[src/rtl/seven_segment_capture_if.sv]
// seven_segment_capture_if: display bus in, captured frame out with valid/ready.
interface seven_segment_capture_if #(parameter int NUM_DIGITS = 4);
  logic [6:0] segments;
  logic [NUM_DIGITS-1:0] anodes;
  logic [4*NUM_DIGITS-1:0] value;
  logic [NUM_DIGITS-1:0] blank_mask;
  logic value_valid;
  logic value_ready;
  logic decode_err;
  logic overrun;
  modport master(output segments, anodes, value_ready, input value, blank_mask, value_valid, decode_err, overrun);
  modport slave(input segments, anodes, value_ready, output value, blank_mask, value_valid, decode_err, overrun);
endinterface

[src/rtl/seven_segment_capture.sv]
// seven_segment_capture: decodes a multiplexed active-low 7-seg bus back into a BCD frame.
// Optional SEVEN_SEG_CAPTURE_ABORT_EN: an invalid pattern aborts the frame instead of storing E.
module seven_segment_capture #(
  parameter int NUM_DIGITS = 4,
  parameter int STABLE_CYCLES = 16
) (
  input logic clk,
  input logic rst_n,
  seven_segment_capture_if.slave bus
);
  localparam int N = NUM_DIGITS;
  localparam int IW = N > 1 ? $clog2(N) : 1;
  localparam logic [7:0] CMAX = 8'(STABLE_CYCLES - 1);
  logic [6:0] r_seg;
  logic [N-1:0] r_an;
  logic [7:0] cnt;
  logic acc_done;
  logic [N-1:0] seen;
  logic [4*N-1:0] sh_val;
  logic [N-1:0] sh_blank;
  logic [3:0] nlow;
  logic [IW-1:0] idx;
  logic chg, single, multi, accept, invalid, blank, complete, multi_err;
  logic [3:0] nib;
  function automatic logic [5:0] dec(input logic [6:0] s);
    case (s)
      7'b0000001: dec = 6'h00;
      7'b1001111: dec = 6'h01;
      7'b0010010: dec = 6'h02;
      7'b0000110: dec = 6'h03;
      7'b1001100: dec = 6'h04;
      7'b0100100: dec = 6'h05;
      7'b0100000: dec = 6'h06;
      7'b0001111: dec = 6'h07;
      7'b0000000: dec = 6'h08;
      7'b0000100: dec = 6'h09;
      7'b1111111: dec = 6'h1F;
      default:    dec = 6'h2E;
    endcase
  endfunction
  always_comb begin
    nlow = '0;
    idx = '0;
    for (int k = 0; k < N; k++)
      if (!r_an[k]) begin
        nlow = nlow + 4'd1;
        idx = IW'(k);
      end
  end
  // The incoming sample is compared against the held one so a full dwell is accepted on the following edge.
  assign chg = {bus.segments, bus.anodes} != {r_seg, r_an};
  assign single = nlow == 4'd1;
  assign multi = nlow > 4'd1;
  assign {invalid, blank, nib} = dec(r_seg);
  assign accept = cnt == CMAX && single && !acc_done;
  assign multi_err = multi && !acc_done;
  assign complete = &seen;
  always_ff @(posedge clk or negedge rst_n) begin
    if (!rst_n) begin
      r_seg <= '1;
      r_an <= '1;
      cnt <= '0;
      acc_done <= 1'b0;
      seen <= '0;
      sh_val <= '0;
      sh_blank <= '0;
      bus.value <= '0;
      bus.blank_mask <= '0;
      bus.value_valid <= 1'b0;
      bus.decode_err <= 1'b0;
      bus.overrun <= 1'b0;
    end else begin
      r_seg <= bus.segments;
      r_an <= bus.anodes;
      cnt <= chg ? 8'd0 : (cnt == CMAX ? cnt : cnt + 8'd1);
      acc_done <= chg ? 1'b0 : acc_done | accept | multi;
      bus.decode_err <= (accept && invalid) || multi_err;
      if (complete || multi_err)
        seen <= '0;
`ifdef SEVEN_SEG_CAPTURE_ABORT_EN
      else if (accept && invalid)
        seen <= '0;
      else if (accept)
        seen[idx] <= 1'b1;
      if (accept && !invalid) begin
`else
      else if (accept)
        seen[idx] <= 1'b1;
      if (accept) begin
`endif
        sh_val[4*idx +: 4] <= nib;
        sh_blank[idx] <= blank;
      end
      if (complete && (!bus.value_valid || bus.value_ready)) begin
        bus.value <= sh_val;
        bus.blank_mask <= sh_blank;
        bus.value_valid <= 1'b1;
      end else if (bus.value_valid && bus.value_ready)
        bus.value_valid <= 1'b0;
      if (complete && bus.value_valid && !bus.value_ready)
        bus.overrun <= 1'b1;
    end
  end
endmodule

[src/flat_wrapper.sv]
// flat-port wrapper written by rule: the top's interface ports become plain ports
module seven_segment_capture_flat 
#(
  parameter int NUM_DIGITS = 4,
  parameter int STABLE_CYCLES = 16
)
  (clk, rst_n, bus_segments, bus_anodes, bus_value_ready, bus_value, bus_blank_mask, bus_value_valid, bus_decode_err, bus_overrun);
  seven_segment_capture_if #(.NUM_DIGITS(NUM_DIGITS)) bus_i ();
  input logic clk;
  input logic rst_n;
  input wire logic [$bits(bus_i.segments)-1:0] bus_segments;
  input wire logic [$bits(bus_i.anodes)-1:0] bus_anodes;
  input wire logic [$bits(bus_i.value_ready)-1:0] bus_value_ready;
  output wire logic [$bits(bus_i.value)-1:0] bus_value;
  output wire logic [$bits(bus_i.blank_mask)-1:0] bus_blank_mask;
  output wire logic [$bits(bus_i.value_valid)-1:0] bus_value_valid;
  output wire logic [$bits(bus_i.decode_err)-1:0] bus_decode_err;
  output wire logic [$bits(bus_i.overrun)-1:0] bus_overrun;
  assign bus_i.segments = bus_segments;
  assign bus_i.anodes = bus_anodes;
  assign bus_i.value_ready = bus_value_ready;
  assign bus_value = bus_i.value;
  assign bus_blank_mask = bus_i.blank_mask;
  assign bus_value_valid = bus_i.value_valid;
  assign bus_decode_err = bus_i.decode_err;
  assign bus_overrun = bus_i.overrun;
  seven_segment_capture #(.NUM_DIGITS(NUM_DIGITS), .STABLE_CYCLES(STABLE_CYCLES)) u_core (.clk(clk), .rst_n(rst_n), .bus(bus_i));
endmodule
[config.mk]
export PLATFORM = asap7
export DESIGN_NAME = seven_segment_capture_flat
export DESIGN_NICKNAME = d
export VERILOG_FILES = /design/src/rtl/seven_segment_capture_if.sv /design/src/rtl/seven_segment_capture.sv /design/src/flat_wrapper.sv
export SDC_FILE = /design/constraint.sdc
export NUM_CORES = 1
export LEC_CHECK = 0
export ABC_AREA = 1
export BUFFER_PORTS_ARGS = -buffer_cell BUFx2_ASAP7_75t_R
export CORE_MARGIN = 1
export CORE_UTILIZATION = 47
export CORNER = BC
export CTS_CLUSTER_SIZE = 14
export DETAILED_ROUTE_END_ITERATION = 8
export GPL_TIMING_DRIVEN = 0
export PLACE_DENSITY = 0.7
export SLEW_MARGIN = 20
export SYNTH_ARGS = -nofsm -noshare
export SYNTH_HDL_FRONTEND = slang
export SYNTH_SLANG_ARGS = --single-unit
[constraint.sdc]
# times in ps, capacitances in fF
create_clock -name clk -period 190 [get_ports clk]
set_input_delay 19 -clock clk [delete_from_list [all_inputs] [get_ports clk]]
set_output_delay 19 -clock clk [all_outputs]
set_load 0.5 [all_outputs]
[asap7_excerpts/config.mk]
# Some lines of asap7/config.mk
# A value set with ?= is a default, which the design's own settings replace.
export DONT_USE_CELLS          = *x1p*_ASAP7* *xp*_ASAP7*
export DONT_USE_CELLS          += SDF* ICG*
export MIN_ROUTING_LAYER       ?= M2
export MIN_CLK_ROUTING_LAYER   ?= M4
export MAX_ROUTING_LAYER       ?= M7
[asap7_excerpts/tech.lef]
# Some lines of asap7/lef/asap7_tech_1x_201209.lef
LAYER M1
  TYPE ROUTING ;
  DIRECTION VERTICAL ;
  PITCH 0.036 ;
  WIDTH 0.018 ;
END M1
LAYER M2
  TYPE ROUTING ;
  DIRECTION HORIZONTAL ;
  WIDTH 0.018 ;
  PITCH 0.045 0.036 ;
END M2
LAYER M3
  TYPE ROUTING ;
  DIRECTION VERTICAL ;
  PITCH 0.036 ;
  WIDTH 0.018 ;
END M3
LAYER M4
  TYPE ROUTING ;
  DIRECTION HORIZONTAL ;
  PITCH 0.048 ;
  WIDTH 0.024 ;
END M4
LAYER M5
  TYPE ROUTING ;
  DIRECTION VERTICAL ;
  PITCH 0.048 ;
  WIDTH 0.024 ;
END M5
LAYER M6
  TYPE ROUTING ;
  DIRECTION HORIZONTAL ;
  PITCH 0.064 ;
  WIDTH 0.032 ;
END M6
LAYER M7
  TYPE ROUTING ;
  DIRECTION VERTICAL ;
  PITCH 0.064 ;
  WIDTH 0.032 ;
  TYPE ROUTING ;
  DIRECTION VERTICAL ;
END M7
# Some lines of asap7/lef/asap7sc7p5t_28_R_1x_220121a.lef
SITE asap7sc7p5t
  CLASS CORE ;
  SIZE 0.054 BY 0.270 ;
END asap7sc7p5t
[asap7_excerpts/setRC.tcl]
# Some lines of asap7/setRC.tcl
# Resistance in kohm and capacitance in fF, per um of wire. Final timing uses extracted values instead.
set_layer_rc -layer M2 -resistance 4.62311E-02 -capacitance 1.84542E-01
set_layer_rc -layer M3 -resistance 3.63251E-02 -capacitance 1.53955E-01
set_layer_rc -layer M4 -resistance 2.03083E-02 -capacitance 1.89434E-01
set_layer_rc -layer M5 -resistance 1.93005E-02 -capacitance 1.71593E-01
set_layer_rc -layer M6 -resistance 1.18619E-02 -capacitance 1.76146E-01
set_layer_rc -layer M7 -resistance 1.25311E-02 -capacitance 1.47030E-01
set_wire_rc -signal -resistance 3.23151E-02 -capacitance 1.73323E-01
set_wire_rc -clock -resistance 5.13971E-02 -capacitance 1.44549E-01
[asap7_excerpts/cells.lib]
/* Excerpt of the cell library that the flow read, with its values unchanged. Cells: for some kinds
   of gate, the type with the most instances after synthesis. It also covers part of the worst setup
   path after synthesis. Some of that path's arcs have their delay table, with only the index points
   near the path's slews and loads. Further tables are examples, with their first few index points
   only. Units and nominal conditions, the same in each file, are given once. Other cells,
   attributes and tables are omitted. */
/* asap7/lib/NLDM/asap7sc7p5t_AO_RVT_FF_nldm_211120.lib.gz */
library (asap7sc7p5t_AO_RVT_FF_nldm_211120) {
  delay_model : table_lookup;
  capacitive_load_unit (1,ff);
  leakage_power_unit : "1pW";
  time_unit : "1ps";
  voltage_unit : "1V";
  nom_temperature : 0;
  nom_voltage : 0.77;
  operating_conditions (PVT_0P77V_0C) {
    process : 1;
    temperature : 0;
    voltage : 0.77;
  }
  lu_table_template (delay_template_7x7_x1) {
    variable_1 : input_net_transition;
    variable_2 : total_output_net_capacitance;
  }
  cell (AO21x1_ASAP7_75t_R) {
    area : 0.08748;
    leakage_power () {
      value : 82.0151;
    }
    pin (Y) {
      direction : output;
      function : "(A1 * A2) + (B)";
      timing () {
        related_pin : "A1";
        timing_sense : positive_unate;
        timing_type : combinational;
        cell_fall (delay_template_7x7_x1) {
          index_1 ("5, 10, 20");
          index_2 ("0.72, 1.44");
          values ( \
            "14.2571, 16.4411", \
            "15.7496, 17.9323", \
            "18.6259, 20.8265" \
          );
        }
      }
    }
    pin (A1) {
      direction : input;
      capacitance : 0.620008;
    }
    pin (A2) {
      direction : input;
      capacitance : 0.634173;
    }
    pin (B) {
      direction : input;
      capacitance : 0.634463;
    }
  }
}
/* asap7/lib/NLDM/asap7sc7p5t_INVBUF_RVT_FF_nldm_220122.lib.gz */
library (asap7sc7p5t_INVBUF_RVT_FF_nldm_211120) {
  lu_table_template (delay_template_7x7_x1) {
    variable_1 : input_net_transition;
    variable_2 : total_output_net_capacitance;
  }
  cell (BUFx4f_ASAP7_75t_R) {
    area : 0.11664;
    pin (Y) {
      direction : output;
      function : "A";
      timing () {
        related_pin : "A";
        timing_sense : positive_unate;
        timing_type : combinational;
        cell_fall (delay_template_7x7_x1) {
          index_1 ("20, 40");
          index_2 ("5.76, 11.52");
          values ( \
            "19.7144, 23.497", \
            "24.4244, 28.3201" \
          );
        }
      }
    }
    pin (A) {
      direction : input;
      capacitance : 1.08995;
    }
  }
  cell (INVx1_ASAP7_75t_R) {
    area : 0.04374;
    leakage_power () {
      value : 32.6162;
    }
    pin (Y) {
      direction : output;
      function : "!A";
    }
    pin (A) {
      direction : input;
      capacitance : 0.683716;
    }
  }
}
/* asap7/lib/NLDM/asap7sc7p5t_SIMPLE_RVT_FF_nldm_211120.lib.gz */
library (asap7sc7p5t_SIMPLE_RVT_FF_nldm_250407) {
  lu_table_template (delay_template_7x7) {
    variable_1 : input_net_transition;
    variable_2 : total_output_net_capacitance;
  }
  power_lut_template (power_template_7x7) {
    variable_1 : input_transition_time;
    variable_2 : total_output_net_capacitance;
  }
  cell (NAND2x1_ASAP7_75t_R) {
    area : 0.08748;
    cell_leakage_power : 73.0228;
    leakage_power () {
      value : 73.0228;
    }
    pin (Y) {
      direction : output;
      function : "(!A) + (!B)";
      internal_power () {
        related_pin : "B";
        rise_power (power_template_7x7) {
          index_1 ("5, 10");
          index_2 ("0.72, 1.44, 2.88");
          values ( \
            "0.258992, 0.283162, 0.305277", \
            "0.236216, 0.257186, 0.281577" \
          );
        }
      }
    }
    pin (A) {
      direction : input;
      capacitance : 1.07898;
    }
    pin (B) {
      direction : input;
      capacitance : 1.08055;
    }
  }
  cell (NAND2x2_ASAP7_75t_R) {
    area : 0.1458;
    pin (Y) {
      direction : output;
      function : "(!A) + (!B)";
      timing () {
        related_pin : "B";
        timing_sense : negative_unate;
        timing_type : combinational;
        cell_rise (delay_template_7x7) {
          index_1 ("10, 20");
          index_2 ("2.88, 5.76");
          values ( \
            "10.0419, 14.0515", \
            "12.9648, 17.418" \
          );
        }
      }
    }
    pin (A) {
      direction : input;
      capacitance : 2.09909;
    }
    pin (B) {
      direction : input;
      capacitance : 2.22176;
    }
  }
  cell (NOR2x1_ASAP7_75t_R) {
    area : 0.08748;
    cell_leakage_power : 45.8729;
    leakage_power () {
      value : 45.8729;
    }
    pin (Y) {
      direction : output;
      function : "(!A * !B)";
    }
    pin (A) {
      direction : input;
      capacitance : 1.08944;
    }
    pin (B) {
      direction : input;
      capacitance : 1.10419;
    }
  }
  cell (NOR3x2_ASAP7_75t_R) {
    area : 0.2916;
    pin (Y) {
      direction : output;
      function : "(!A * !B * !C)";
      timing () {
        related_pin : "B";
        timing_sense : negative_unate;
        timing_type : combinational;
        cell_fall (delay_template_7x7) {
          index_1 ("20, 40");
          index_2 ("5.76, 11.52, 23.04");
          values ( \
            "18.503, 25.4829, 39.1362", \
            "23.7574, 31.7357, 45.5414" \
          );
        }
      }
    }
    pin (A) {
      direction : input;
      capacitance : 2.90047;
    }
    pin (B) {
      direction : input;
      capacitance : 2.83544;
    }
    pin (C) {
      direction : input;
      capacitance : 2.63188;
    }
  }
}
/* asap7/lib/NLDM/asap7sc7p5t_SEQ_RVT_FF_nldm_220123.lib */
library (asap7sc7p5t_SEQ_RVT_FF_nldm_220123) {
  lu_table_template (delay_template_7x7) {
    variable_1 : input_net_transition;
    variable_2 : total_output_net_capacitance;
  }
  power_lut_template (passive_power_template_7x1) {
    variable_1 : input_transition_time;
  }
  cell (DFFASRHQNx1_ASAP7_75t_R) {
    area : 0.37908;
    leakage_power () {
      value : 190.671;
    }
    pin (QN) {
      direction : output;
      function : "IQN";
      timing () {
        related_pin : "CLK";
        timing_sense : non_unate;
        timing_type : rising_edge;
        cell_rise (delay_template_7x7) {
          index_1 ("5, 10");
          index_2 ("2.88, 5.76");
          values ( \
            "46.3054, 55.9834", \
            "47.8334, 57.5094" \
          );
        }
      }
    }
    pin (CLK) {
      direction : input;
      capacitance : 0.503152;
      internal_power () {
        when : "(!D * !RESETN * !SETN * !QN)";
        rise_power (passive_power_template_7x1) {
          index_1 ("5, 10, 20");
          values ( \
            "0.3345, 0.32966, 0.324972" \
          );
        }
      }
    }
    pin (D) {
      direction : input;
      capacitance : 0.623429;
    }
    pin (RESETN) {
      direction : input;
      capacitance : 0.802909;
    }
    pin (SETN) {
      direction : input;
      capacitance : 1.16446;
    }
    ff (IQN,IQNN) {
      clear : "!SETN";
      clocked_on : "CLK";
      next_state : "!D";
      preset : "!RESETN";
    }
  }
}
Cells and area after synthesis, for the excerpt's cell types
{ "synth_cell_usage": {"columns": ["lib_cell", "n", "total_area_um2"], "rows": [
  ["DFFASRHQNx1", 67, 25.398],
  ["INVx1", 58, 2.537],
  ["NAND2x1", 53, 4.636],
  ["NOR2x1", 39, 3.412],
  ["AO21x1", 29, 2.537],
  ["NAND2x2", 4, 0.583],
  ["NOR3x2", 1, 0.292],
  ["BUFx4f", 1, 0.117],
  ["types not in the excerpt (19)", 104, 12.364],
  ["total", 356, 51.876]
]} }

Worst setup path after synthesis, arc by arc
No wires, ideal clock.
{ "synth_launch": {"kind": "register to register", "launch_clock_arrival_ps": 0.0} }
{ "synth_arcs": {"columns": ["lib_cell", "arc", "edge_in_out", "in_slew_ps", "fanout", "output_load_fF", "arc_delay_ps", "t_out_ps"], "rows": [
  ["DFFASRHQNx1", "CLK->QN", "rise->rise", 0.0, 5, 5.48, 53.5, 53.5],
  ["NAND2x1", "B->Y", "rise->fall", 42.3, 3, 2.77, 17.2, 70.8],
  ["NAND2x1", "A->Y", "fall->rise", 22.9, 2, 2.29, 17.9, 88.7],
  ["NOR2x1", "A->Y", "rise->fall", 21.7, 1, 2.22, 15.5, 104.2],
  ["NAND2x2", "B->Y", "fall->rise", 18.1, 3, 4.70, 15.2, 119.4],
  ["NOR3x2", "B->Y", "rise->fall", 23.7, 8, 6.31, 20.2, 139.6],
  ["BUFx4f", "A->Y", "fall->fall", 28.3, 10, 9.94, 24.5, 164.0],
  ["AO21x1", "A1->Y", "fall->fall", 16.2, 1, 1.05, 18.5, 182.5],
  ["NAND2x1", "A->Y", "fall->rise", 8.9, 1, 0.62, 8.8, 191.3]
]} }
{ "synth_capture": {"arrival_ps": 191.3, "required_time_ps": 175.1, "path_slack_ps": -16.2} }

==> metrics.csv <==
metric,value,unit
Initial DRT Pass Iterations,3,
post-synth top area share,49.0,%
CP arrival,242,ps
GR Util M3,15.1,%
CTS sink count,67,
RePlAce Congestion,0.540,
die area,156,um^2
DRT Wirelength,852,um
worst-skew pair later-pin latency,47,ps
Setup TNS,-370,ps
"area leader, netlist",DFFASRHQNx1,
vias in the first global route,3246,
Clock Path Buffers,2,
GRT M2 Usage,15.5,%
Root Driver,BUFx2,
"Distinct cells, synth",27,
Num CTS Buffers,9,
Area growth syn-to-layout,28.2,%
gr usage total,7.34,%
die width,12.5,um
final hold viol count,0,
CTS tree,built,
M4 Usage GRT,2.40,%
sum of net half-perimeters after detailed placement,599,um
pre-CTS setup slack,-24.8,ps
Tcrit/Tclk final,110,%
leak pwr,32.5,nW
fin. max-slew vios,0,
largest fanout on the critical path,6,
RSZ-0062 raised after global routing,yes,
n_diodes,0,
starting density of the core,48.3,%
CP Data Required Time,223,ps
"FFs w/ async S/R, synth",100,%
Hold WS,6.77,ps
total number of vias,3371,
path depth of the worst reg2reg path,9,
initial drt markers,41,
first-pass GRT wire length,1450,um
maxcap violations,0,
combinational power share,16.3,%
Flop pwr share,40.7,%
pin count of the biggest net entering global routing,68,
Clock Skews,3.68,ps
DR vias/cell,5.53,
I/O Pins,37,
Slew @ Worst Pin,232,ps
GR peak layer,M2,
Crit. End Element,flop,
status,finished with violations,
Pwr Density,13700,nW/um^2
"Cell Area, Synth",51.9,um^2
top_reg_cell synth,DFFASRHQNx1,
min Tclk post-route,209,ps
Port Buffer Count,36,
Crit Path Class,reg2reg,
min-delay worst type,in2reg,
slew margin rel.,27.4,%
failing checks,negative setup slack,
H-tree levels,3,
commonest cells in the netlist,"67 x DFFASRHQNx1, 58 x INVx1, 53 x NAND2x1, 39 x NOR2x1, 29 x AO21x1",
Detail Route Antenna Nets,0,
"Worst Setup Slack, final",-18.9,ps
Net Sw Frac,31.5,%
"Avg Cell Area, Syn",0.146,um^2
maximum vdd drop,5.71,mV
sequential fraction of the synthesis area,49.0,%
die height,12.5,um
Final setup violation count,25,
synth top area cells,"DFFASRHQNx1 49%, NAND2x1 8.9%, NOR2x1 6.6%",
# rows,38,
clk slew on worst S/H paths,26,ps
Seq cells post-synth,67,
"count leader, synth",DFFASRHQNx1,
Core Area,107,um^2
fmax,4790,MHz
CP startpoint kind,flop,
synthesized netlist cell count,356,
cell-internal power,0.622,mW
fin nets,543,
Clock power frac,43.0,%
routed len/inst,1.40,um
total grt overflow,0,
Synth warnings,1,
Switching Power,0.286,mW
fraction of layout cells with a size suffix above 1,32.2,%
hold path cells,4,
Post-route DRC,0,
## power by group through the flow
stage,combinational (mW),sequential (mW),clock (mW)
final,0.148,0.370,0.391
after global routing,0.156,0.371,0.415
after CTS,0.146,0.370,0.394
after detailed placement,0.122,0.382,0
after global placement,0.121,0.382,0
after floorplan,0.0878,0.381,0
## routing by layer
layer  wire (um)  up-vias
M1             -     1376
M2           323     1838
M3           433      127
M4            61       27
M5            30        3
M6             3        0
M7             0        -
## metrics by stage
stage	total power [mW]	util, %	instances	cell area [um^2]
after floorplan	0.468	-	422	54.8
after global placement	0.503	55.5	534	59.7
after detailed placement	0.504	55.5	534	59.7
after CTS	0.910	61.4	606	66.0
after global routing	0.942	61.9	610	66.5
final	0.909	61.9	610	66.5
## cells in the final DEF (no fill, tap or decap)
cell / count
NAND2x1: 52
OAI21x1: 13
AOI211x1: 2
NAND2x2: 5
OA21x2: 4
AND3x1: 8
INVx3: 2
OR4x1: 1
AND2x2: 8
NAND3x1: 4
XNOR2x2: 1
BUFx12: 2
AND4x1: 2
INVx5: 1
AOI21x1: 22
INVx1: 55
XOR2x2: 12
NOR2x2: 13
BUFx2: 88
NOR2x1: 38
OR5x1: 1
TIEHIx1: 67
DFFASRHQNx1: 67
NOR3x2: 1
INVx2: 5
BUFx8: 2
BUFx6f: 7
BUFx3: 20
AO21x1: 29
NOR3x1: 1
OR4x2: 1
## area by class of cell
type,count,area (um^2)
tie,67,2.93
timing repair buffer,97,7.65
fill,538,41.0
clock buffer,14,1.55
buffer,8,0.802
tap,76,2.22
multi-input combinational,218,23.0
clock inverter,2,0.175
sequential,67,25.4
inverter,61,2.77
## critical path, cell delays in order (launching register included)
cell	delay (ps)
DFFASRHQNx1	59
NAND2x1	23
INVx1	10
OAI21x1	11
OAI21x1	16
BUFx6f	17
NOR3x2	18
BUFx6f	19
AOI21x1	9
AOI21x1	10
## cell families (layout without fill, tap and decap cells)
logic type	count (synthesis)	after routing	share of synthesized area (%)
other cells	1	67	0.0843
xor+xnor	13	13	4.02
simple gates	135	135	25.8
buf+inv	70	182	6.89
compound gates	70	70	14.2
flops	67	67	49.0
## flip-flops by register name (all words and copies together), names as in the netlist
| signal | count |
|---|---|
| u_core.bus.value | 16 |
| u_core.sh_val | 16 |
| u_core.cnt | 8 |
| u_core.r_seg | 7 |
| u_core.bus.blank_mask | 4 |
| u_core.r_an | 4 |
| u_core.seen | 4 |
| u_core.sh_blank | 4 |
| u_core.acc_done | 1 |
| u_core.bus.decode_err | 1 |
| u_core.bus.overrun | 1 |
| u_core.bus.value_valid | 1 |
## worst paths after layout
kind,start,end,slack (ps)
hold reg to reg,u_core.seen[1],u_core.seen[1],40
hold / removal,bus_anodes[0],u_core.r_an[0],7
setup reg to reg,u_core.r_an[1],u_core.sh_val[15],-19
setup / recovery,u_core.r_an[1],u_core.sh_val[15],-19
min in group asynchronous,rst_n,u_core.bus.value[2],16
max in group asynchronous,rst_n,u_core.r_seg[0],93
## repair_timing
action	in CTS	in global routing
pin swaps	19	7
endpoints found under the setup margin	35	36
hold endpoints to repair	13	1
setup buffers	19	5
resized for setup	5	2
gates cloned	1	0
hold buffers	36	1
(Power assumes the default switching activity.)
